==> config.mk <==
export PLATFORM = asap7
export DESIGN_NAME = multicycle_ctrl
export DESIGN_NICKNAME = d
export VERILOG_FILES = /design/src/rtl/cpu_ctrl_pkg.sv /design/src/rtl/multicycle_ctrl_decode.sv /design/src/rtl/multicycle_ctrl.sv
export SDC_FILE = /design/constraint.sdc
export NUM_CORES = 1
export LEC_CHECK = 0
export ABC_AREA = 1
export BUFFER_PORTS_ARGS = -buffer_cell BUFx4_ASAP7_75t_R
export CAP_MARGIN = 25
export CORE_ASPECT_RATIO = 1.1
export CORE_UTILIZATION = 46
export CORNER = BC
export DETAILED_ROUTE_END_ITERATION = 8
export PLACE_DENSITY_LB_ADDON = 0.2
export SLEW_MARGIN = 5
export SYNTH_ARGS = -nofsm -noshare
export SYNTH_HDL_FRONTEND = slang
export SYNTH_HIERARCHICAL = 1
export SYNTH_MINIMUM_KEEP_SIZE = 0
export SYNTH_SLANG_ARGS = --single-unit
==> constraint.sdc <==
# times in ps, capacitances in fF
create_clock -name clk -period 270 [get_ports clk]
set_clock_uncertainty 15 [all_clocks]
set_input_delay 40.5 -clock clk [delete_from_list [all_inputs] [get_ports clk]]
set_output_delay 40.5 -clock clk [all_outputs]
set_load 5 [all_outputs]
==> src/rtl/cpu_ctrl_pkg.sv <==
// cpu_ctrl_pkg: opcodes, FSM states, datapath select encodings and control vector of the multicycle CPU controller
package cpu_ctrl_pkg;
  localparam logic [5:0] OP_R     = 6'b000000;
  localparam logic [5:0] OP_J     = 6'b000010;
  localparam logic [5:0] OP_BEQ   = 6'b000100;
  localparam logic [5:0] OP_BNE   = 6'b000101;
  localparam logic [5:0] OP_ADDIU = 6'b001001;
  localparam logic [5:0] OP_SLTI  = 6'b001010;
  localparam logic [5:0] OP_ANDI  = 6'b001100;
  localparam logic [5:0] OP_ORI   = 6'b001101;
  localparam logic [5:0] OP_LW    = 6'b100011;
  localparam logic [5:0] OP_SW    = 6'b101011;
  localparam logic [1:0] ALU_ADD    = 2'b00;
  localparam logic [1:0] ALU_SUB    = 2'b01;
  localparam logic [1:0] ALU_FUNCT  = 2'b10;
  localparam logic [1:0] ALU_IMM    = 2'b11;
  localparam logic [1:0] SRCB_B     = 2'b00;
  localparam logic [1:0] SRCB_4     = 2'b01;
  localparam logic [1:0] SRCB_IMM   = 2'b10;
  localparam logic [1:0] SRCB_SHIMM = 2'b11;
  localparam logic [1:0] PCS_ALU    = 2'b00;
  localparam logic [1:0] PCS_OUT    = 2'b01;
  localparam logic [1:0] PCS_JMP    = 2'b10;
  typedef enum logic [3:0] {
    FETCH, DECODE, MEM_ADR, MEM_RD, MEM_WB, MEM_WR,
    EXEC_R, R_WB, EXEC_I, I_WB, BRANCH, JUMP
  } state_t;
  typedef struct packed {
    logic       pc_write;
    logic       pc_write_cond;
    logic       pc_write_cond_ne;
    logic       iord;
    logic       mem_read;
    logic       mem_write;
    logic       ir_write;
    logic       reg_dst;
    logic       mem_to_reg;
    logic       reg_write;
    logic       alu_src_a;
    logic [1:0] alu_src_b;
    logic [1:0] alu_op;
    logic [1:0] pc_source;
  } ctrl_t;
  function automatic logic is_legal(input logic [5:0] op);
    return op inside {OP_R, OP_J, OP_BEQ, OP_BNE, OP_ADDIU, OP_SLTI, OP_ANDI, OP_ORI, OP_LW, OP_SW};
  endfunction
endpackage

==> src/rtl/multicycle_ctrl_decode.sv <==
// multicycle_ctrl_decode: maps FSM state (plus latched opcode) to the datapath control vector
module multicycle_ctrl_decode
  import cpu_ctrl_pkg::*;
(
  input  state_t     state,
  input  logic [5:0] op,
  input  logic       go,
  output ctrl_t      ctrl
);
  always_comb begin
    ctrl = '0;
    case (state)
      FETCH:   begin ctrl.mem_read = 1'b1; ctrl.ir_write = go; ctrl.pc_write = go; ctrl.alu_src_b = SRCB_4; ctrl.alu_op = ALU_ADD; ctrl.pc_source = PCS_ALU; end
      DECODE:  begin ctrl.alu_src_b = SRCB_SHIMM; ctrl.alu_op = ALU_ADD; end
      MEM_ADR: begin ctrl.alu_src_a = 1'b1; ctrl.alu_src_b = SRCB_IMM; ctrl.alu_op = ALU_ADD; end
      MEM_RD:  begin ctrl.mem_read = 1'b1; ctrl.iord = 1'b1; end
      MEM_WB:  begin ctrl.reg_write = 1'b1; ctrl.mem_to_reg = 1'b1; end
      MEM_WR:  begin ctrl.mem_write = 1'b1; ctrl.iord = 1'b1; end
      EXEC_R:  begin ctrl.alu_src_a = 1'b1; ctrl.alu_src_b = SRCB_B; ctrl.alu_op = ALU_FUNCT; end
      R_WB:    begin ctrl.reg_write = 1'b1; ctrl.reg_dst = 1'b1; end
      EXEC_I:  begin ctrl.alu_src_a = 1'b1; ctrl.alu_src_b = SRCB_IMM; ctrl.alu_op = (op == OP_ADDIU) ? ALU_ADD : ALU_IMM; end
      I_WB:    ctrl.reg_write = 1'b1;
      BRANCH:  begin ctrl.alu_src_a = 1'b1; ctrl.alu_src_b = SRCB_B; ctrl.alu_op = ALU_SUB; ctrl.pc_source = PCS_OUT; ctrl.pc_write_cond = (op == OP_BEQ); ctrl.pc_write_cond_ne = (op == OP_BNE); end
      JUMP:    begin ctrl.pc_write = 1'b1; ctrl.pc_source = PCS_JMP; end
      default: ;
    endcase
  end
endmodule

==> src/rtl/multicycle_ctrl.sv <==
// multicycle_ctrl: multicycle MIPS control FSM with retired-instruction counter; define MULTICYCLE_MEM_WAIT_EN to stall memory states on mem_ready
module multicycle_ctrl
  import cpu_ctrl_pkg::*;
#(
  parameter int CNT_W = 16
) (
  input  logic             clk,
  input  logic             rst,
  input  logic [5:0]       op_code,
  input  logic             mem_ready,
  output logic             pc_write,
  output logic             pc_write_cond,
  output logic             pc_write_cond_ne,
  output logic             iord,
  output logic             mem_read,
  output logic             mem_write,
  output logic             ir_write,
  output logic             reg_dst,
  output logic             mem_to_reg,
  output logic             reg_write,
  output logic             alu_src_a,
  output logic [1:0]       alu_src_b,
  output logic [1:0]       alu_op,
  output logic [1:0]       pc_source,
  output logic             illegal_op,
  output logic [CNT_W-1:0] retired
);
  state_t     state, state_n;
  logic [5:0] op_q;
  logic       go;
  ctrl_t      dec, ctrl;
`ifdef MULTICYCLE_MEM_WAIT_EN
  assign go = mem_ready;
`else
  logic unused_mem_ready;
  assign unused_mem_ready = mem_ready;
  assign go = 1'b1;
`endif
  always_ff @(posedge clk) begin
    if (rst) state <= FETCH;
    else state <= state_n;
  end
  always_comb begin
    state_n = state;
    case (state)
      FETCH:   state_n = go ? DECODE : FETCH;
      DECODE:  state_n = op_code inside {OP_LW, OP_SW} ? MEM_ADR :
                         op_code == OP_R ? EXEC_R :
                         op_code inside {OP_ADDIU, OP_ANDI, OP_ORI, OP_SLTI} ? EXEC_I :
                         op_code inside {OP_BEQ, OP_BNE} ? BRANCH :
                         op_code == OP_J ? JUMP : FETCH;
      MEM_ADR: state_n = (op_q == OP_LW) ? MEM_RD : MEM_WR;
      MEM_RD:  state_n = go ? MEM_WB : MEM_RD;
      MEM_WR:  state_n = go ? FETCH : MEM_WR;
      EXEC_R:  state_n = R_WB;
      EXEC_I:  state_n = I_WB;
      default: state_n = FETCH;
    endcase
  end
  always_ff @(posedge clk) begin
    if (rst) begin
      op_q       <= '0;
      illegal_op <= 1'b0;
      retired    <= '0;
    end else begin
      if (state == DECODE) op_q <= op_code;
      illegal_op <= (state == DECODE) && !is_legal(op_code);
      if (state_n == FETCH && state != FETCH && state != DECODE) retired <= retired + CNT_W'(1);
    end
  end
  multicycle_ctrl_decode u_decode (
    .state (state),
    .op    (op_q),
    .go    (go),
    .ctrl  (dec)
  );
  assign ctrl = rst ? '0 : dec;
  assign {pc_write, pc_write_cond, pc_write_cond_ne, iord, mem_read, mem_write, ir_write,
          reg_dst, mem_to_reg, reg_write, alu_src_a, alu_src_b, alu_op, pc_source} = ctrl;
endmodule

==> asap7_excerpts/config.mk <==
# Excerpt of asap7/config.mk
# The design's config.mk overrides what is set with ?=.
export DONT_USE_CELLS          = *x1p*_ASAP7* *xp*_ASAP7*
export DONT_USE_CELLS          += SDF* ICG*
export PLACE_DENSITY ?= 0.60
export MIN_ROUTING_LAYER       ?= M2
export MIN_CLK_ROUTING_LAYER   ?= M4
export MAX_ROUTING_LAYER       ?= M7
==> asap7_excerpts/tech.lef <==
# Excerpt of asap7/lef/asap7_tech_1x_201209.lef
LAYER M2
  TYPE ROUTING ;
  DIRECTION HORIZONTAL ;
  WIDTH 0.018 ;
  PITCH 0.045 0.036 ;
END M2
LAYER M3
  TYPE ROUTING ;
  DIRECTION VERTICAL ;
  PITCH 0.036 ;
  WIDTH 0.018 ;
END M3
LAYER M4
  TYPE ROUTING ;
  DIRECTION HORIZONTAL ;
  PITCH 0.048 ;
  WIDTH 0.024 ;
END M4
LAYER M5
  TYPE ROUTING ;
  DIRECTION VERTICAL ;
  PITCH 0.048 ;
  WIDTH 0.024 ;
END M5
LAYER M6
  TYPE ROUTING ;
  DIRECTION HORIZONTAL ;
  PITCH 0.064 ;
  WIDTH 0.032 ;
END M6
LAYER M7
  TYPE ROUTING ;
  DIRECTION VERTICAL ;
  PITCH 0.064 ;
  WIDTH 0.032 ;
  TYPE ROUTING ;
  DIRECTION VERTICAL ;
END M7
# Excerpt of asap7/lef/asap7sc7p5t_28_R_1x_220121a.lef
SITE asap7sc7p5t
  CLASS CORE ;
  SIZE 0.054 BY 0.270 ;
END asap7sc7p5t
==> asap7_excerpts/setRC.tcl <==
# Excerpt of asap7/setRC.tcl
# Resistance in kohm and capacitance in fF, per um of wire. Final timing uses extracted values instead.
set_layer_rc -layer M2 -resistance 4.62311E-02 -capacitance 1.84542E-01
set_layer_rc -layer M3 -resistance 3.63251E-02 -capacitance 1.53955E-01
set_layer_rc -layer M4 -resistance 2.03083E-02 -capacitance 1.89434E-01
set_layer_rc -layer M5 -resistance 1.93005E-02 -capacitance 1.71593E-01
set_layer_rc -layer M6 -resistance 1.18619E-02 -capacitance 1.76146E-01
set_layer_rc -layer M7 -resistance 1.25311E-02 -capacitance 1.47030E-01
set_wire_rc -signal -resistance 3.23151E-02 -capacitance 1.73323E-01
set_wire_rc -clock -resistance 5.13971E-02 -capacitance 1.44549E-01
==> asap7_excerpts/cells.lib <==
/* Parts of the Liberty data used for synthesis and timing (excerpt, values as in the source).
   Cells: for some kinds of gate, the type with the most instances after synthesis of the first run.
   It also covers part of the worst setup path after layout of the first run. Delay tables are given
   for some arcs of that path, cut to the rows and columns near its slews and loads. Further tables
   are examples, with their first few index points only. Units and nominal conditions, the same in
   each file, are given once. Other cells, attributes and tables are omitted. */
/* asap7/lib/NLDM/asap7sc7p5t_INVBUF_RVT_FF_nldm_220122.lib.gz */
library (asap7sc7p5t_INVBUF_RVT_FF_nldm_211120) {
  delay_model : table_lookup;
  capacitive_load_unit (1,ff);
  leakage_power_unit : "1pW";
  time_unit : "1ps";
  voltage_unit : "1V";
  nom_temperature : 0;
  nom_voltage : 0.77;
  operating_conditions (PVT_0P77V_0C) {
    process : 1;
    temperature : 0;
    voltage : 0.77;
  }
  lu_table_template (delay_template_7x7_x1) {
    variable_1 : input_net_transition;
    variable_2 : total_output_net_capacitance;
  }
  cell (BUFx4_ASAP7_75t_R) {
    area : 0.10206;
    pin (Y) {
      direction : output;
      function : "A";
      max_capacitance : 184.32;
      timing () {
        related_pin : "A";
        timing_sense : positive_unate;
        timing_type : combinational;
        cell_fall (delay_template_7x7_x1) {
          index_1 ("5, 10");
          index_2 ("2.88, 5.76");
          values ( \
            "18.9473, 21.5124", \
            "20.4529, 23.065" \
          );
        }
      }
    }
    pin (A) {
      direction : input;
      capacitance : 0.581966;
    }
  }
  cell (INVx1_ASAP7_75t_R) {
    area : 0.04374;
    leakage_power () {
      value : 32.6162;
    }
    pin (Y) {
      direction : output;
      function : "!A";
      max_capacitance : 46.08;
    }
    pin (A) {
      direction : input;
      capacitance : 0.683716;
    }
  }
  cell (INVx4_ASAP7_75t_R) {
    area : 0.08748;
    pin (Y) {
      direction : output;
      function : "!A";
      max_capacitance : 184.32;
      timing () {
        related_pin : "A";
        timing_sense : negative_unate;
        timing_type : combinational;
        cell_fall (delay_template_7x7_x1) {
          index_1 ("10, 20, 40, 80");
          index_2 ("11.52, 23.04");
          values ( \
            "11.2904, 18.0819", \
            "14.2799, 21.2275", \
            "18.5092, 27.2137", \
            "23.7121, 35.4565" \
          );
        }
      }
    }
    pin (A) {
      direction : input;
      capacitance : 2.5933;
    }
  }
}
/* asap7/lib/NLDM/asap7sc7p5t_SIMPLE_RVT_FF_nldm_211120.lib.gz */
library (asap7sc7p5t_SIMPLE_RVT_FF_nldm_250407) {
  lu_table_template (delay_template_7x7) {
    variable_1 : input_net_transition;
    variable_2 : total_output_net_capacitance;
  }
  power_lut_template (power_template_7x7) {
    variable_1 : input_transition_time;
    variable_2 : total_output_net_capacitance;
  }
  cell (NAND2x1_ASAP7_75t_R) {
    area : 0.08748;
    cell_leakage_power : 73.0228;
    leakage_power () {
      value : 73.0228;
    }
    pin (Y) {
      direction : output;
      function : "(!A) + (!B)";
      max_capacitance : 46.08;
      internal_power () {
        related_pin : "B";
        rise_power (power_template_7x7) {
          index_1 ("5, 10, 20");
          index_2 ("0.72, 1.44");
          values ( \
            "0.258992, 0.283162", \
            "0.236216, 0.257186", \
            "0.228164, 0.240709" \
          );
        }
      }
    }
    pin (A) {
      direction : input;
      capacitance : 1.07898;
    }
    pin (B) {
      direction : input;
      capacitance : 1.08055;
    }
  }
  cell (NAND2x2_ASAP7_75t_R) {
    area : 0.1458;
    pin (Y) {
      direction : output;
      function : "(!A) + (!B)";
      max_capacitance : 92.16;
      timing () {
        related_pin : "B";
        timing_sense : negative_unate;
        timing_type : combinational;
        cell_rise (delay_template_7x7) {
          index_1 ("20, 40");
          index_2 ("2.88, 5.76");
          values ( \
            "12.9648, 17.418", \
            "17.103, 22.9483" \
          );
        }
      }
    }
    pin (A) {
      direction : input;
      capacitance : 2.09909;
    }
    pin (B) {
      direction : input;
      capacitance : 2.22176;
    }
  }
  cell (NOR2x1_ASAP7_75t_R) {
    area : 0.08748;
    cell_leakage_power : 45.8729;
    leakage_power () {
      value : 45.8729;
    }
    pin (Y) {
      direction : output;
      function : "(!A * !B)";
      max_capacitance : 46.08;
      timing () {
        related_pin : "A";
        timing_sense : negative_unate;
        timing_type : combinational;
        cell_fall (delay_template_7x7) {
          index_1 ("20, 40");
          index_2 ("0.72, 1.44");
          values ( \
            "10.7685, 13.0528", \
            "13.8616, 16.8677" \
          );
        }
      }
      internal_power () {
        related_pin : "B";
        rise_power (power_template_7x7) {
          index_1 ("5, 10");
          index_2 ("0.72, 1.44");
          values ( \
            "0.582777, 0.596245", \
            "0.567803, 0.578972" \
          );
        }
      }
    }
    pin (A) {
      direction : input;
      capacitance : 1.08944;
    }
    pin (B) {
      direction : input;
      capacitance : 1.10419;
    }
  }
}
/* asap7/lib/NLDM/asap7sc7p5t_SEQ_RVT_FF_nldm_220123.lib */
library (asap7sc7p5t_SEQ_RVT_FF_nldm_220123) {
  lu_table_template (delay_template_7x7) {
    variable_1 : input_net_transition;
    variable_2 : total_output_net_capacitance;
  }
  cell (DFFHQNx1_ASAP7_75t_R) {
    area : 0.2916;
    pin (QN) {
      direction : output;
      function : "IQN";
      max_capacitance : 46.08;
      timing () {
        related_pin : "CLK";
        timing_sense : non_unate;
        timing_type : rising_edge;
        cell_rise (delay_template_7x7) {
          index_1 ("10, 20, 40");
          index_2 ("2.88, 5.76");
          values ( \
            "44.0722, 53.2093", \
            "46.6707, 55.7888", \
            "50.3807, 59.4977" \
          );
        }
      }
    }
    pin (CLK) {
      direction : input;
      capacitance : 0.52201;
    }
    pin (D) {
      direction : input;
      capacitance : 0.62135;
    }
    ff (IQN,IQNN) {
      clocked_on : "CLK";
      next_state : "!D";
    }
  }
}
== Word-level counts from Yosys, hierarchy flattened ==
Index checks and enable logic that the tools add are counted.

* Add/sub/neg operators: 1
* Eq/ne operators: 25
* Muxes and demuxes: 21
* Reductions and logical operators: 17

{| class="wikitable"
|+ Operators with widths
! cell !! number
|-
| 4-bit one-hot mux with 6 select lines || 2
|-
| 6-bit by 4-bit == test with 1-bit output, second input constant || 5
|-
| 6-bit by 3-bit == test with 1-bit output, second input constant || 4
|-
| 4-bit 2-to-1 mux || 5
|-
| 6-bit == test, second input constant || 3
|-
| 17-bit 2-to-1 mux || 1
|-
| 16-bit by 1-bit adder with 16-bit output, second input constant || 1
|-
| 4-bit by 3-bit == test with 1-bit output, second input constant || 4
|-
| 4-bit == test, second input constant || 4
|-
| 10-bit nonzero test || 1
|-
| 1-bit 2-to-1 mux || 9
|-
| 4-bit by 2-bit == test with 1-bit output, second input constant || 2
|-
| 4-bit zero test || 2
|-
| 4-bit nonzero test || 2
|-
| 6-bit by 2-bit == test with 1-bit output, second input constant || 1
|-
| 6-bit zero test || 1
|-
| 2-bit OR reduction || 3
|-
| 4-bit by 1-bit == test with 1-bit output, second input constant || 1
|-
| 2-bit 2-to-1 mux || 2
|-
| 4-bit by 1-bit != test with 1-bit output, second input constant || 1
|-
| 2-bit one-hot mux with 2 select lines || 1
|-
| 2-bit nonzero test || 2
|-
| 4-bit OR reduction || 1
|-
| 1-bit logical AND || 3
|-
| other kinds (3) || 3
|}

* Bits in registers: 27
* Bits of input ports: 9
* Output and inout bits: 34
* Logic and storage cells: 68

== Logic depth before layout (Yosys ltp) ==
Gate-level depths: netlist of the first run.

* Depth in word-level cells: 10
* Depth in mapped cells: 9
* Gate-level depth less buffers: 9

== Cells and area by module ==
The synthesis of the first run kept the hierarchy.

{| class="wikitable"
|+ Modules (own cells, without submodules)
! module !! times used !! cells each !! area each (µm²) !! seq. area each (µm²)
|-
| multicycle_ctrl || 1 || 209 || 23.678 || 7.873
|-
| multicycle_ctrl_decode || 1 || 53 || 5.395 || 0.000
|}

== Worst setup path before layout of the first run ==
OpenSTA, ideal clock, no wires.

* Path type: register -> output
* Start point: register state[0]
* End point: output port pc_write
* Arrival: 162.0 ps
* Required time: 214.5 ps
* Path slack: 52.5 ps
* Stages on the path, launching flop included: 7
* Buffers on the path: 0
* Cells stage by stage: DFFHQNx1 -> INVx1 -> NOR2x2 -> NAND2x2 -> NOR2x2 -> OR2x2 -> AND2x2

{| class="wikitable"
|+ RTL lines
! item !! line !! source
|-
| start: declaration || multicycle_ctrl.sv:28 || <nowiki>state_t state, state_n;</nowiki>
|-
| start signal: assignment || multicycle_ctrl.sv:41 || <nowiki>else state <= state_n;</nowiki>
|-
| end: declaration || multicycle_ctrl.sv:11 || <nowiki>output logic pc_write,</nowiki>
|}

== Cells and area after synthesis of the first run, for the excerpt's cell types ==
{| class="wikitable"
|+ Instances and area
! cell type !! number !! area (µm²)
|-
| INVx1 || 39 || 1.706
|-
| NAND2x1 || 34 || 2.974
|-
| NOR2x1 || 33 || 2.887
|-
| DFFHQNx1 || 27 || 7.873
|-
| NAND2x2 || 8 || 1.166
|-
| INVx4 || 1 || 0.087
|-
| types not in the excerpt (22) || 120 || 12.378
|-
| all cells || 262 || 29.073
|}

== Cell delays on the worst setup path of the routed design of the first run ==
Loads are pin plus wire capacitance. Wire resistance can move a delay away from a plain table lookup.

* Path type: register -> output
* Clock arrival at the launching flip-flop: 37.6 ps

{| class="wikitable"
|+ Arc by arc
! cell type !! arc !! edge in and out !! wire delay to the input (ps) !! slew at the input (ps) !! fanout !! load capacitance (fF) !! cell delay (ps) !! output arrival (ps)
|-
| DFFHQNx1 || CLK -> QN || rise -> rise || 0.0 || 34.0 || 3 || 4.58 || 54.5 || 92.1
|-
| INVx4 || A -> Y || rise -> fall || 0.3 || 36.8 || 7 || 11.62 || 16.8 || 109.1
|-
| INVx3 || A -> Y || fall -> rise || 2.0 || 24.9 || 3 || 5.36 || 13.4 || 124.6
|-
| NOR2x2 || B -> Y || rise -> fall || 0.3 || 17.2 || 4 || 6.13 || 15.2 || 140.0
|-
| NAND2x2 || B -> Y || fall -> rise || 0.4 || 23.3 || 4 || 4.32 || 15.8 || 156.2
|-
| NOR2x1 || A -> Y || rise -> fall || 0.5 || 24.9 || 1 || 0.65 || 11.3 || 168.0
|-
| AND2x2 || B -> Y || fall -> fall || 0.1 || 11.6 || 1 || 0.70 || 14.9 || 183.0
|-
| BUFx4 || A -> Y || fall -> fall || 0.0 || 7.8 || 1 || 5.15 || 21.7 || 204.7
|}

* Arrival: 205.1 ps
* Required time: 214.5 ps
* Path slack: 9.4 ps

==> results of run 1 <==
==> registers in the layout (all words and copies together), names as in the netlist <==
register    flops
illegal_op      1
retired        16
op_q            6
state           4
==> per-stage QoR <==
stage	std cells	utilization, %	hold WS [ps]	worst slack (ps)
finish	364	58.1	5.99	9.44
global route	364	58.1	3.83	-0.00862
CTS	362	57.7	4.81	1.65
detailed placement	357	56.8	23.9	27.5
global placement	357	56.8	23.4	28.3
floorplan	262	-	22.6	52.5
==> placed cells by master (no fill, tap or decap), types with 9 or more instances in the layout <==
master	count
BUFx4_ASAP7_75t_R	41
INVx1_ASAP7_75t_R	38
NAND2x1_ASAP7_75t_R	34
NOR2x1_ASAP7_75t_R	33
DFFHQNx1_ASAP7_75t_R	26
AND2x2_ASAP7_75t_R	18
OA21x2_ASAP7_75t_R	16
AND3x1_ASAP7_75t_R	12
NOR2x2_ASAP7_75t_R	12
OAI21x1_ASAP7_75t_R	10
AOI21x1_ASAP7_75t_R	9
==> cell families (layout without fill, tap and decap cells) <==
logic type	after synthesis	in the layout	synth area share [%]
other	1	1	0.150
buffers and inverters	55	97	9.83
and+or+nand+nor	134	134	46.3
AOI/OAI and AO/OA	45	45	16.6
DFF	27	27	27.1
==> repair_timing <==
item	4_1_cts	5_1_grt
setup endpoints to repair	14	9
setup buffers	0	2
endpoints found under the hold margin	2	0
gates resized for setup	2	2
hold buffers	1	0
==> layer usage <==
metal,vias up,global-route usage (%),wire (um)
M7,-,0,0
M6,0,0,0
M5,0,2.39,19
M4,19,2.38,42
M3,69,11.7,216
M2,994,12.3,181
M1,897,-,-
==> power groups by stage <==
stage	clock network, W	registers, W	logic (W)
2_1_floorplan	0	0.000165	0.0000606
3_3_place_gp	0	0.000165	0.0000735
3_5_place_dp	0	0.000166	0.0000738
4_1_cts	0.0000896	0.000160	0.0000742
5_1_grt	0.0000941	0.000161	0.0000775
6_report	0.0000883	0.000160	0.0000742
==> area by class of cell <==
class | instances | area (um2) | area share, %
Sequential cell | 27 | 7.89 | 22.3
Timing Repair Buffer | 45 | 4.52 | 12.8
Tie cell | 1 | 0.0437 | 0.124
Inverter | 48 | 2.36 | 6.69
Clock buffer | 4 | 0.452 | 1.28
Multi-Input combinational cell | 179 | 18.3 | 51.8
Tap cell | 60 | 1.75 | 4.95
==> how the worst min path moves through the flow <==
stage,from,endpoint,slack [ps]
after global placement,retired[12]$_SDFFE_PP0P_,retired[12]$_SDFFE_PP0P_,23
after detailed placement,retired[12]$_SDFFE_PP0P_,retired[12]$_SDFFE_PP0P_,24
after floorplan,retired[12]$_SDFFE_PP0P_,retired[12]$_SDFFE_PP0P_,23
final,op_code[5],op_q[5]$_SDFFE_PP0P_,6
after global routing,op_code[5],op_q[5]$_SDFFE_PP0P_,4
after CTS,op_code[5],op_q[5]$_SDFFE_PP0P_,5
==> summary by stage, run 1 <==
Synth
Of all flip-flops after synthesis, the portion carrying an async set or reset was 0%. The net count after synthesis is 271. The cell with the most instances after synthesis is INVx1_ASAP7_75t_R.

The cell area after synthesis is approximately 29 um2. During synthesis, Yosys emitted a total of 33 warnings. For this run, the register share of the synthesized area comes to ~27%.

For this run, the leading register cell type out of synthesis is DFFHQNx1_ASAP7_75t_R. The number of distinct standard cells referenced by the synthesized netlist is 28. The share of synthesized area in the top cell type comes to around 27%. The flop and latch count out of synthesis is 27. The post-synthesis area per instance is 0.111 um2. The cell count after synthesis came out at 262. In the post-synthesis netlist, the biggest area contributors are DFFHQNx1_ASAP7_75t_R, NAND2x1_ASAP7_75t_R, NOR2x1_ASAP7_75t_R. The commonest cells after synthesis are INVx1_ASAP7_75t_R, NAND2x1_ASAP7_75t_R, NOR2x1_ASAP7_75t_R. The largest total area in the synthesized netlist belongs to DFFHQNx1_ASAP7_75t_R.

Global route
Entering global routing, the biggest net connects 22 pins. The aggregate global routing overflow is 0. The via count of the first global-routing pass is 2017. The first global-routing pass estimated a little under 800 um of wire.

Global routing consumed, over all layers together, between 5 and 6% of the routing resources.

Power
The share of total power dissipated in the clock network is 27.4%. The internal power summed over all cells is ~0.00023 W. After layout, the design draws a total of approximately 0.00032 W. The maximum ir drop on the vdd rail is just over 0.003 V.

The leakage power of the design is 23.4 nW. The combinational cell fraction of total power is roughly 23%. Net switching is ~30% of the power. Sequential cells account for about half of the total power. The analysis attributes to net switching a power of about 0.000095 W. The power density of the placed cells is 9140 mW/mm2.

Floorplanning
The floorplan step defined a core boundary enclosing just over 60 um2. After floorplanning, the core was divided into 30 placement rows. between 40 and 50 I/O pins were placed. The height of the die is 10.3 um. The area enclosed by the die boundary is between 90 and 100 um2. The starting density of the core is 47.8%. The die is between 9 and 10 um wide.

Layout
The final-stage net count is about 310. The finished cells cover 35.3 um2. Cells with a size suffix above 1 make up around 39% of the layout.

From synthesis to final layout, the design area changed by 21.5%. 0 antenna diodes ended up in the layout. The filler cell count is between 300 and 400.

Routing
The routed wire length is approximately 460 um. After the first detailed-routing iteration, the DRC count stood at 39. The first TritonRoute pass finished after 3 iterations. The detail route stage leaves a number of antenna-violating nets equal to 0. The number of remaining DRC errors is 0. After detailed routing, the number of vias per cell comes to around 5.4. Across all layers, the routed design uses 1979 vias. The routed length per instance is 1.26 um.

STA
The sum of negative setup slack is 0 ps. In this run the tightest slew margin relative to its limit is ~73%. The max-slew violation count is 0. Timing would allow up to ~3800 MHz. The number of failing setup endpoints in the final timing report is 0. The final critical-path share of the clock period is a little over nine tenths. For the pin with the worst max-slew slack, the measured transition is between 80 and 90 ps. The number of hold-slack violations in the final timing report came to 0. The minimum clock period after layout is ~260 ps.

Job
Across the run, the number of max-cap violations was 0.

Clock tree
In this run the deepest clock path goes through 2 buffers. The total number of H-tree levels is 1. The clock network latency to the later pin of the worst-skew pair is approximately 38 ps. CTS saw 27 sinks.

The clock transition at the registers of the reported paths is around 34 ps. Buffers inserted during clock tree synthesis total 3. The cell at the root of the clock tree is BUFx2_ASAP7_75t_R. The clock tree from TritonCTS is done.

Setup path
Together, buffers and inverters on the worst path number 3. The slowest stage of the critical path is the DFFHQNx1_ASAP7_75t_R cell. The signal on the critical path passes through INVx4, INVx3, NOR2x2, NAND2x2, NOR2x1, AND2x2, BUFx4.

The worst-case reg-to-reg path depth is 9. The top cell family by delay on the critical path is simple AND/OR/NAND/NOR gates. The worst reg2reg path startpoint is state[1]$_SDFF_PP0_. Counting buffers and inverters, the worst setup path is 7 cells deep. The critical path launch point type is a register. The end point of the critical path is pc_write_cond. On the worst path, the slowest cell contributes a delay of ~54 ps. The critical path capture point type is an output pin. Of all nets on the critical path, the largest fanout is 7. Setup slack on the worst reg-to-reg path comes out at between 50 and 60 ps. Data on the critical path is required at its endpoint by roughly 210 ps. The launch point of the critical path is state[1]$_SDFF_PP0_. The worst register-to-register path ends at retired[11]$_SDFFE_PP0P_. The data arrival time at the worst-slack endpoint is slightly above 200 ps.

The start-to-end type of the worst setup path is reg -> out.

Placement
After legalization and detailed placement, the total HPWL measured approximately 370 um. The instance area at placement is 34.6 um2. Port buffering added 41 buffers. The weighted congestion reported at the end of routability-driven placement is roughly 0.53.

Hold path
The depth of the worst hold-timing path is 2. The kind of path behind the tightest hold check is in -> reg.

Status
The run finished with clean final reports.
No activity file was read; power rests on OpenSTA's default activity.
==> run 2, diff against run 1 <==
Settings changed: RECOVER_POWER set to 50.
==> run 2 against run 1 <==
Effect of this change:
- count of clock-buffer cells in the layout unchanged
- via count down 0.25%
- non-clock buffer count unchanged
- hold slack about the same
- cell area down 0.17%
- final cell count unchanged
- critical endpoint unchanged
- largest cell class unchanged
- largest power group unchanged
==> summary by stage, run 2 (synthesis results as in run 1) <==
Layout
Leaving out fill and tap cells, the most frequent cell in the layout is BUFx4_ASAP7_75t_R. Cells fill ~58% of the core in the end. The library cells used most frequently in the layout, excluding fill and tap cells, are BUFx4_ASAP7_75t_R, INVx1_ASAP7_75t_R, NAND2x1_ASAP7_75t_R, NOR2x1_ASAP7_75t_R, DFFHQNx1_ASAP7_75t_R. The register with the most flip-flops in the layout has 16 of them. At the end of the flow, the number of nets in the layout was 314. The post-layout instance area is 35.3 um2. The largest registers in the layout are retired (16), op_q (6), state (4).

The synthesis-to-finish area growth is 21.3%. The most flop-heavy register is retired. Of the cells placed in the final design, the portion with a size suffix greater than 1 is approximately two fifths. The antenna diode instance count is 0.

STA
The final critical-path share of the clock period is between 90 and 100%. The worst max-slew margin expressed relative to the limit is just over 70%. The max-slew violation count is 0. The number of failing setup endpoints in the final timing report is 0.

The number of hold-slack violations in the final timing report is 0. The minimum clock period after layout is around 260 ps. The achievable frequency is roughly 3800 MHz. At the pin with the least slew margin, the transition time is between 80 and 90 ps. The sum of negative setup slack is 0 ps.

Global route
The first-pass GRT wire length is slightly below 800 um. Global routing used under 10% of the available tracks across all layers. Entering global routing, the biggest net connects 22 pins.

The via count of the first global-routing pass was just over 2000. The aggregate global routing overflow is 0.

Floorplanning
In this run the horizontal extent of the chip is roughly 9.6 um. The area enclosed by the die boundary is between 90 and 100 um2. The count of pins on the block boundary is 43. The height of the die is ~10 um.

The number of placement rows is 30. The floorplan core area is roughly 60 um2. The starting density of the core is 47.8%.

Power
The maximum ir drop on the vdd rail is roughly 0.0030 V. The sequential share of power is about half. The power density of the placed cells is around 9100 mW/mm2.

The analysis attributes to cell leakage a power of 23.3 nW. The internal power summed over all cells is about 0.00023 W. In this run the power spent charging and discharging nets is roughly 0.000095 W.

Net switching is between 20% and 30% of the power. The share of total power dissipated in combinational logic is 23.0%. The clock network fraction of total power is a little over a quarter.

Setup path
The total buffers and inverters traversed by the critical path is 3. The peak fanout along the critical path is 7. The critical path capture point type is an output pin. The critical path goes through INVx4, INVx3, NOR2x2, NAND2x2, NOR2x1, AND2x2, BUFx4.

In this design, the stage delay of the slowest critical-path cell is ~54 ps. The top cell family by delay on the critical path is simple AND/OR/NAND/NOR gates. The setup path with the least slack is of type reg -> out. The largest individual stage delay along the critical path comes from the cell DFFHQNx1_ASAP7_75t_R.

The required time reported for the critical path endpoint is between 200 and 250 ps. The worst setup path is launched from a register. STA puts the critical path data arrival time at 205 ps.

Routing
The routed wire length is 459 um. The detailed router finished its first iteration with 39 violations. The number of remaining DRC errors is 0. Once detail routing completed, the nets flagged for antenna violations numbered 0. Dividing the detail-routed via count by the number of cells gives 5.42. The first-pass detailed-route iteration total is 3. After detailed routing, the average wire length per cell comes to 1.26 um. Detailed routing inserted a total of 1974 vias.

Clock tree
In this run the number of H-tree levels came out at 1. TritonCTS built the clock tree. The sink count of the clock tree is 27. The longest clock path from root to sink contains 2 buffers. At the later pin of the worst-skew pair, clock insertion delay measures around 38 ps. The cell at the root of the clock tree is BUFx2_ASAP7_75t_R. The clock transition at the registers of the reported paths is about 34 ps. The total clock buffers created by CTS is 3.

Placement
The instance area at placement is 34.6 um2. Routability-driven placement finished with a final weighted congestion of approximately 0.53. The number of input and output port buffers inserted is between 40 and 50. The final HPWL from detailed placement is approximately 370 um.

Hold path
The kind of path behind the tightest hold check is in -> reg.

Status
The run finished with clean final reports.

Job
The max-cap violation count is 0.
==> run 2: path summary, 6_finish.rpt <==
| path | end | slack [ps] | depth (start not counted) | start |
|---|---|---|---|---|
| max | pc_write_cond | 9 | 7 | state[1]$_SDFF_PP0_ |
| min | op_q[5]$_SDFFE_PP0P_ | 6 | 2 | op_code[5] |
| max reg2reg | retired[11]$_SDFFE_PP0P_ | 43 | 9 | state[1]$_SDFF_PP0_ |
| min reg2reg | retired[12]$_SDFFE_PP0P_ | 25 | 1 | retired[12]$_SDFFE_PP0P_ |
==> run 2: final cells by class <==
type | instances | area (um2)
clock buffer | 4 | 0.452
fill | 375 | 25.5
inverter | 48 | 2.36
multi-input combinational | 179 | 18.2
sequential | 27 | 7.89
tap | 60 | 1.75
tie | 1 | 0.0437
timing repair buffer | 45 | 4.52
==> run 2: through the flow <==
stage               std cells  total power, W  setup slack (ps)  hold WS, ps
global placement          357        0.000239              28.3         23.4
detailed placement        357        0.000239              27.5         23.9
finish                    364        0.000322              9.48         5.98
global route              364        0.000332          -0.00862         3.83
CTS                       362        0.000324              1.65         4.81
floorplan                 262        0.000226              52.5         22.6
==> run 2: per-layer routing <==
metal / vias up / routed length, um / track usage (%)
M1: 897 / - / -
M2: 995 / 180 / 12.3
M3: 63 / 217 / 11.7
M4: 19 / 42 / 2.38
M5: 0 / 19 / 2.39
M6: 0 / 0 / 0
M7: - / 0 / 0
==> run 2: what timing repair did <==
action,in CTS,in global routing
resized for setup,2,2
hold buffers,1,0
setup endpoints to repair,14,9
endpoints found under the hold margin,2,0
setup buffers,0,2
==> run 2: worst reg2reg max path, stage by stage, from the launching register on <==
cell and delay (ps):
DFFHQNx1_ASAP7_75t_R 53, INVx4_ASAP7_75t_R 19, NAND2x1_ASAP7_75t_R 12, AOI21x1_ASAP7_75t_R 13, NOR2x1_ASAP7_75t_R 29, NAND2x2_ASAP7_75t_R 30
NOR2x2_ASAP7_75t_R 21, NAND2x2_ASAP7_75t_R 15, NAND2x2_ASAP7_75t_R 9, NOR2x2_ASAP7_75t_R 7
==> run 2: power by group through the flow <==
stage / combinational (W) / sequential, W / clock [W]
3_3_place_gp: 0.0000735 / 0.000165 / 0
2_1_floorplan: 0.0000606 / 0.000165 / 0
4_1_cts: 0.0000742 / 0.000160 / 0.0000896
3_5_place_dp: 0.0000738 / 0.000166 / 0
6_report: 0.0000740 / 0.000160 / 0.0000882
5_1_grt: 0.0000774 / 0.000161 / 0.0000941
==> run 3, diff against run 2 <==
Settings changed: HOLD_SLACK_MARGIN set to 12.0.
==> run 3 against run 2 <==
Effect of this change:
- utilization grew 0.84 points
- sequential cell count is the same
- combinational power grew 3.0%
- count of clock-buffer cells in the layout is the same
- register-to-register slack is essentially flat
- critical path depth is the same
- cell area grew 1.4%
- die area is the same
- total power grew 0.77%
- first-iteration DRC count shrank 28%
- largest cell class unchanged
==> summary by stage, run 3 (synthesis results as in run 1) <==
Status
The run finished with clean final reports.

Hold path
The worst hold path was traced through 3 stages. For hold timing, the worst endpoint is op_q[5]$_SDFFE_PP0P_. The kind of path behind the tightest hold check is in -> reg. The startpoint of the tightest hold check path is op_code[5].

STA
The achievable frequency is between 3000 and 4000 MHz. The transition time of the tightest slew-check pin is just under 90 ps. The final-layout worst hold slack is approximately 18 ps.

The number of hold-slack violations in the final timing report came to 0. The number of failing setup endpoints in the final timing report is 0. The max-slew violation count was 0.

The worst max-slew margin expressed relative to the limit is 72.6%. The worst path needs roughly 260 ps of the cycle, external delays included. The final critical-path share of the clock period is a little over nine tenths.

Global route
The all-layer global routing usage is between 6 and 7%. The first-pass GRT wire length is roughly 800 um. The pin count of the biggest net entering global routing is 22. The via count of the first global-routing pass is around 2000. After global routing the overflow that remains totals 0.

Layout
Counting flops per register, the top entry is retired. The leading cell type in the layout, fill and taps excluded is BUFx4_ASAP7_75t_R. The final core area utilization is around three fifths.

Relative to the synthesized area, the layout overhead comes to 23.0%. The library cells used most frequently in the layout, excluding fill and tap cells, are BUFx4_ASAP7_75t_R, INVx1_ASAP7_75t_R, NAND2x1_ASAP7_75t_R, NOR2x1_ASAP7_75t_R, DFFHQNx1_ASAP7_75t_R. The antenna diode instance count is 0. The finished cells cover 35.8 um2.

The largest registers in the layout are retired (16), op_q (6), state (4). The register with the most flip-flops in the layout has 16 of them. The fraction of final layout cells with drive strength greater than 1 is 39.9%. The final-stage net count is 321.

Routing
After detailed routing, the number of vias per cell comes to between 5 and 6. Once detail routing completed, the nets flagged for antenna violations numbered 0. The first detailed-routing pass ran for 3 iterations.

Summed over all nets, wire length on M3 after detailed routing comes to around 220 um. The detailed router's first-iteration violation count is 28. Summed over all nets, wire length on M4 after detailed routing comes to approximately 41 um.

The routed wire length is 468 um. The total via count after detailed routing is 2019. The detailed router used layers up to and including M5. The sum of routed wire segments on M2 is between 150 and 200 um. After detailed routing, the average wire length per cell comes to between 1 and 1.5 um. In the routed design, unresolved DRC markers number 0.

Clock tree
The later pin in the worst-skew pair is clocked with a latency of roughly 38 ps. The clock tree from TritonCTS is done. Buffers inserted during clock tree synthesis total 3. The clock net in this run drives a total of 27 sinks.

The cell at the root of the clock tree is BUFx2_ASAP7_75t_R. The clock transition at the registers of the reported paths is 34 ps. CTS built an H-tree with a depth of 1. The longest clock path from root to sink contains 2 buffers.

Setup path
For the worst setup path, the data required time is 215 ps. The worst setup path is launched from a register. For the worst flop-to-flop path, the logic depth is 9. The setup slack of the worst register-to-register path is around 42 ps. The critical path goes through INVx4, INVx3, NOR2x2, NAND2x2, NOR2x1, AND2x2, BUFx4. The top cell family by delay on the critical path is simple AND/OR/NAND/NOR gates. The peak fanout along the critical path is 7.

STA puts the critical path data arrival time at around 210 ps. The worst setup path is captured at an output pin. The worst-path cell with the longest stage delay is DFFHQNx1_ASAP7_75t_R. The worst reg2reg path startpoint is state[1]$_SDFF_PP0_. The highest cell delay on the worst timing path is roughly 55 ps.

The worst register-to-register path ends at retired[11]$_SDFFE_PP0P_. The total buffers and inverters traversed by the critical path is 3. The critical path is of the reg -> out type.

Floorplanning
The die width is 9.58 um. For this configuration, the core starts out at a cell density of between 40% and 50%. The area enclosed by the die boundary is around 100 um2. After floorplanning, the core was sized to cover 60.8 um2.

The count of pins on the block boundary is between 40 and 50. The height of the die is between 10 and 15 um. The floorplan has 30 rows.

Placement
The congestion estimate from routability-driven global placement came to 0.528. The final HPWL from detailed placement is between 300 and 400 um. The instance area at placement is 34.6 um2. Input and output buffers added on the ports amount to 41.

Power
The power after layout is between 0.0003 and 0.0004 W. The power density of the placed cells is a little over 9000 mW/mm2. The analysis attributes to cell leakage a power of 23.6 nW. IR analysis of the VDD net gives a maximum drop of roughly 0.0030 V.

Job
The max-cap violation count is 0.
run 3: cell types whose count changed in the layout (fill, tap and decap cells not counted), sizes merged:
| cell | delta |
|---|---|
| BUF | +7 |
run 3: final cells by class:
type,instances,area (um2)
sequential,27,7.89
inverter,48,2.36
fill,375,25.0
timing repair buffer,52,5.03
multi-input combinational,179,18.2
tie,1,0.0437
clock buffer,4,0.452
tap,60,1.75
run 3: how the worst max path moves through the flow:
stage	cells after the start	to	slack (ps)	startpoint
after floorplan	6	pc_write	53	state[0]$_SDFF_PP0_
after global placement	7	pc_write	28	state[0]$_SDFF_PP0_
after detailed placement	7	pc_write	28	state[0]$_SDFF_PP0_
after CTS	7	pc_write	2	state[0]$_SDFF_PP0_
after global routing	6	pc_write_cond	-0.007	state[2]$_SDFF_PP0_
final	7	pc_write_cond	9	state[1]$_SDFF_PP0_
run 3: metal layers:
| metal | vias up | GRT usage [%] |
|---|---|---|
| M7 | - | 0 |
| M6 | 0 | 0 |
| M5 | 0 | 2.52 |
| M4 | 19 | 2.30 |
| M3 | 68 | 11.9 |
| M2 | 1021 | 12.7 |
| M1 | 911 | - |
run 3: power by group:
part	total (W)	switching, W	internal (W)
sequential	0.000160	0.00000343	0.000157
combinational	0.0000762	0.0000445	0.0000317
clock	0.0000884	0.0000478	0.0000406
run 3: worst register-to-register path, stage by stage (launching register included):
cell and delay [ps]:
DFFHQNx1_ASAP7_75t_R 54, INVx4_ASAP7_75t_R 19, NAND2x1_ASAP7_75t_R 12, AOI21x1_ASAP7_75t_R 13, NOR2x1_ASAP7_75t_R 29, NAND2x2_ASAP7_75t_R 30
NOR2x2_ASAP7_75t_R 21, NAND2x2_ASAP7_75t_R 15, NAND2x2_ASAP7_75t_R 9, NOR2x2_ASAP7_75t_R 7
run 3: repair_timing:
action / CTS / global route
hold buffers: 8 / 0
setup buffers: 0 / 2
gates resized for setup: 2 / 2
hold endpoints to repair: 11 / 0
setup endpoints to repair: 14 / 9
run 3: stage by stage:
| stage | setup WS (ps) | setup TNS (ps) | cells |
|---|---|---|---|
| after CTS | 1.65 | 0 | 369 |
| after floorplan | 52.5 | 0 | 262 |
| after global placement | 28.3 | 0 | 357 |
| after global routing | -0.00729 | -0.00729 | 371 |
| final | 9.27 | 0 | 371 |
| after detailed placement | 27.5 | 0 | 357 |
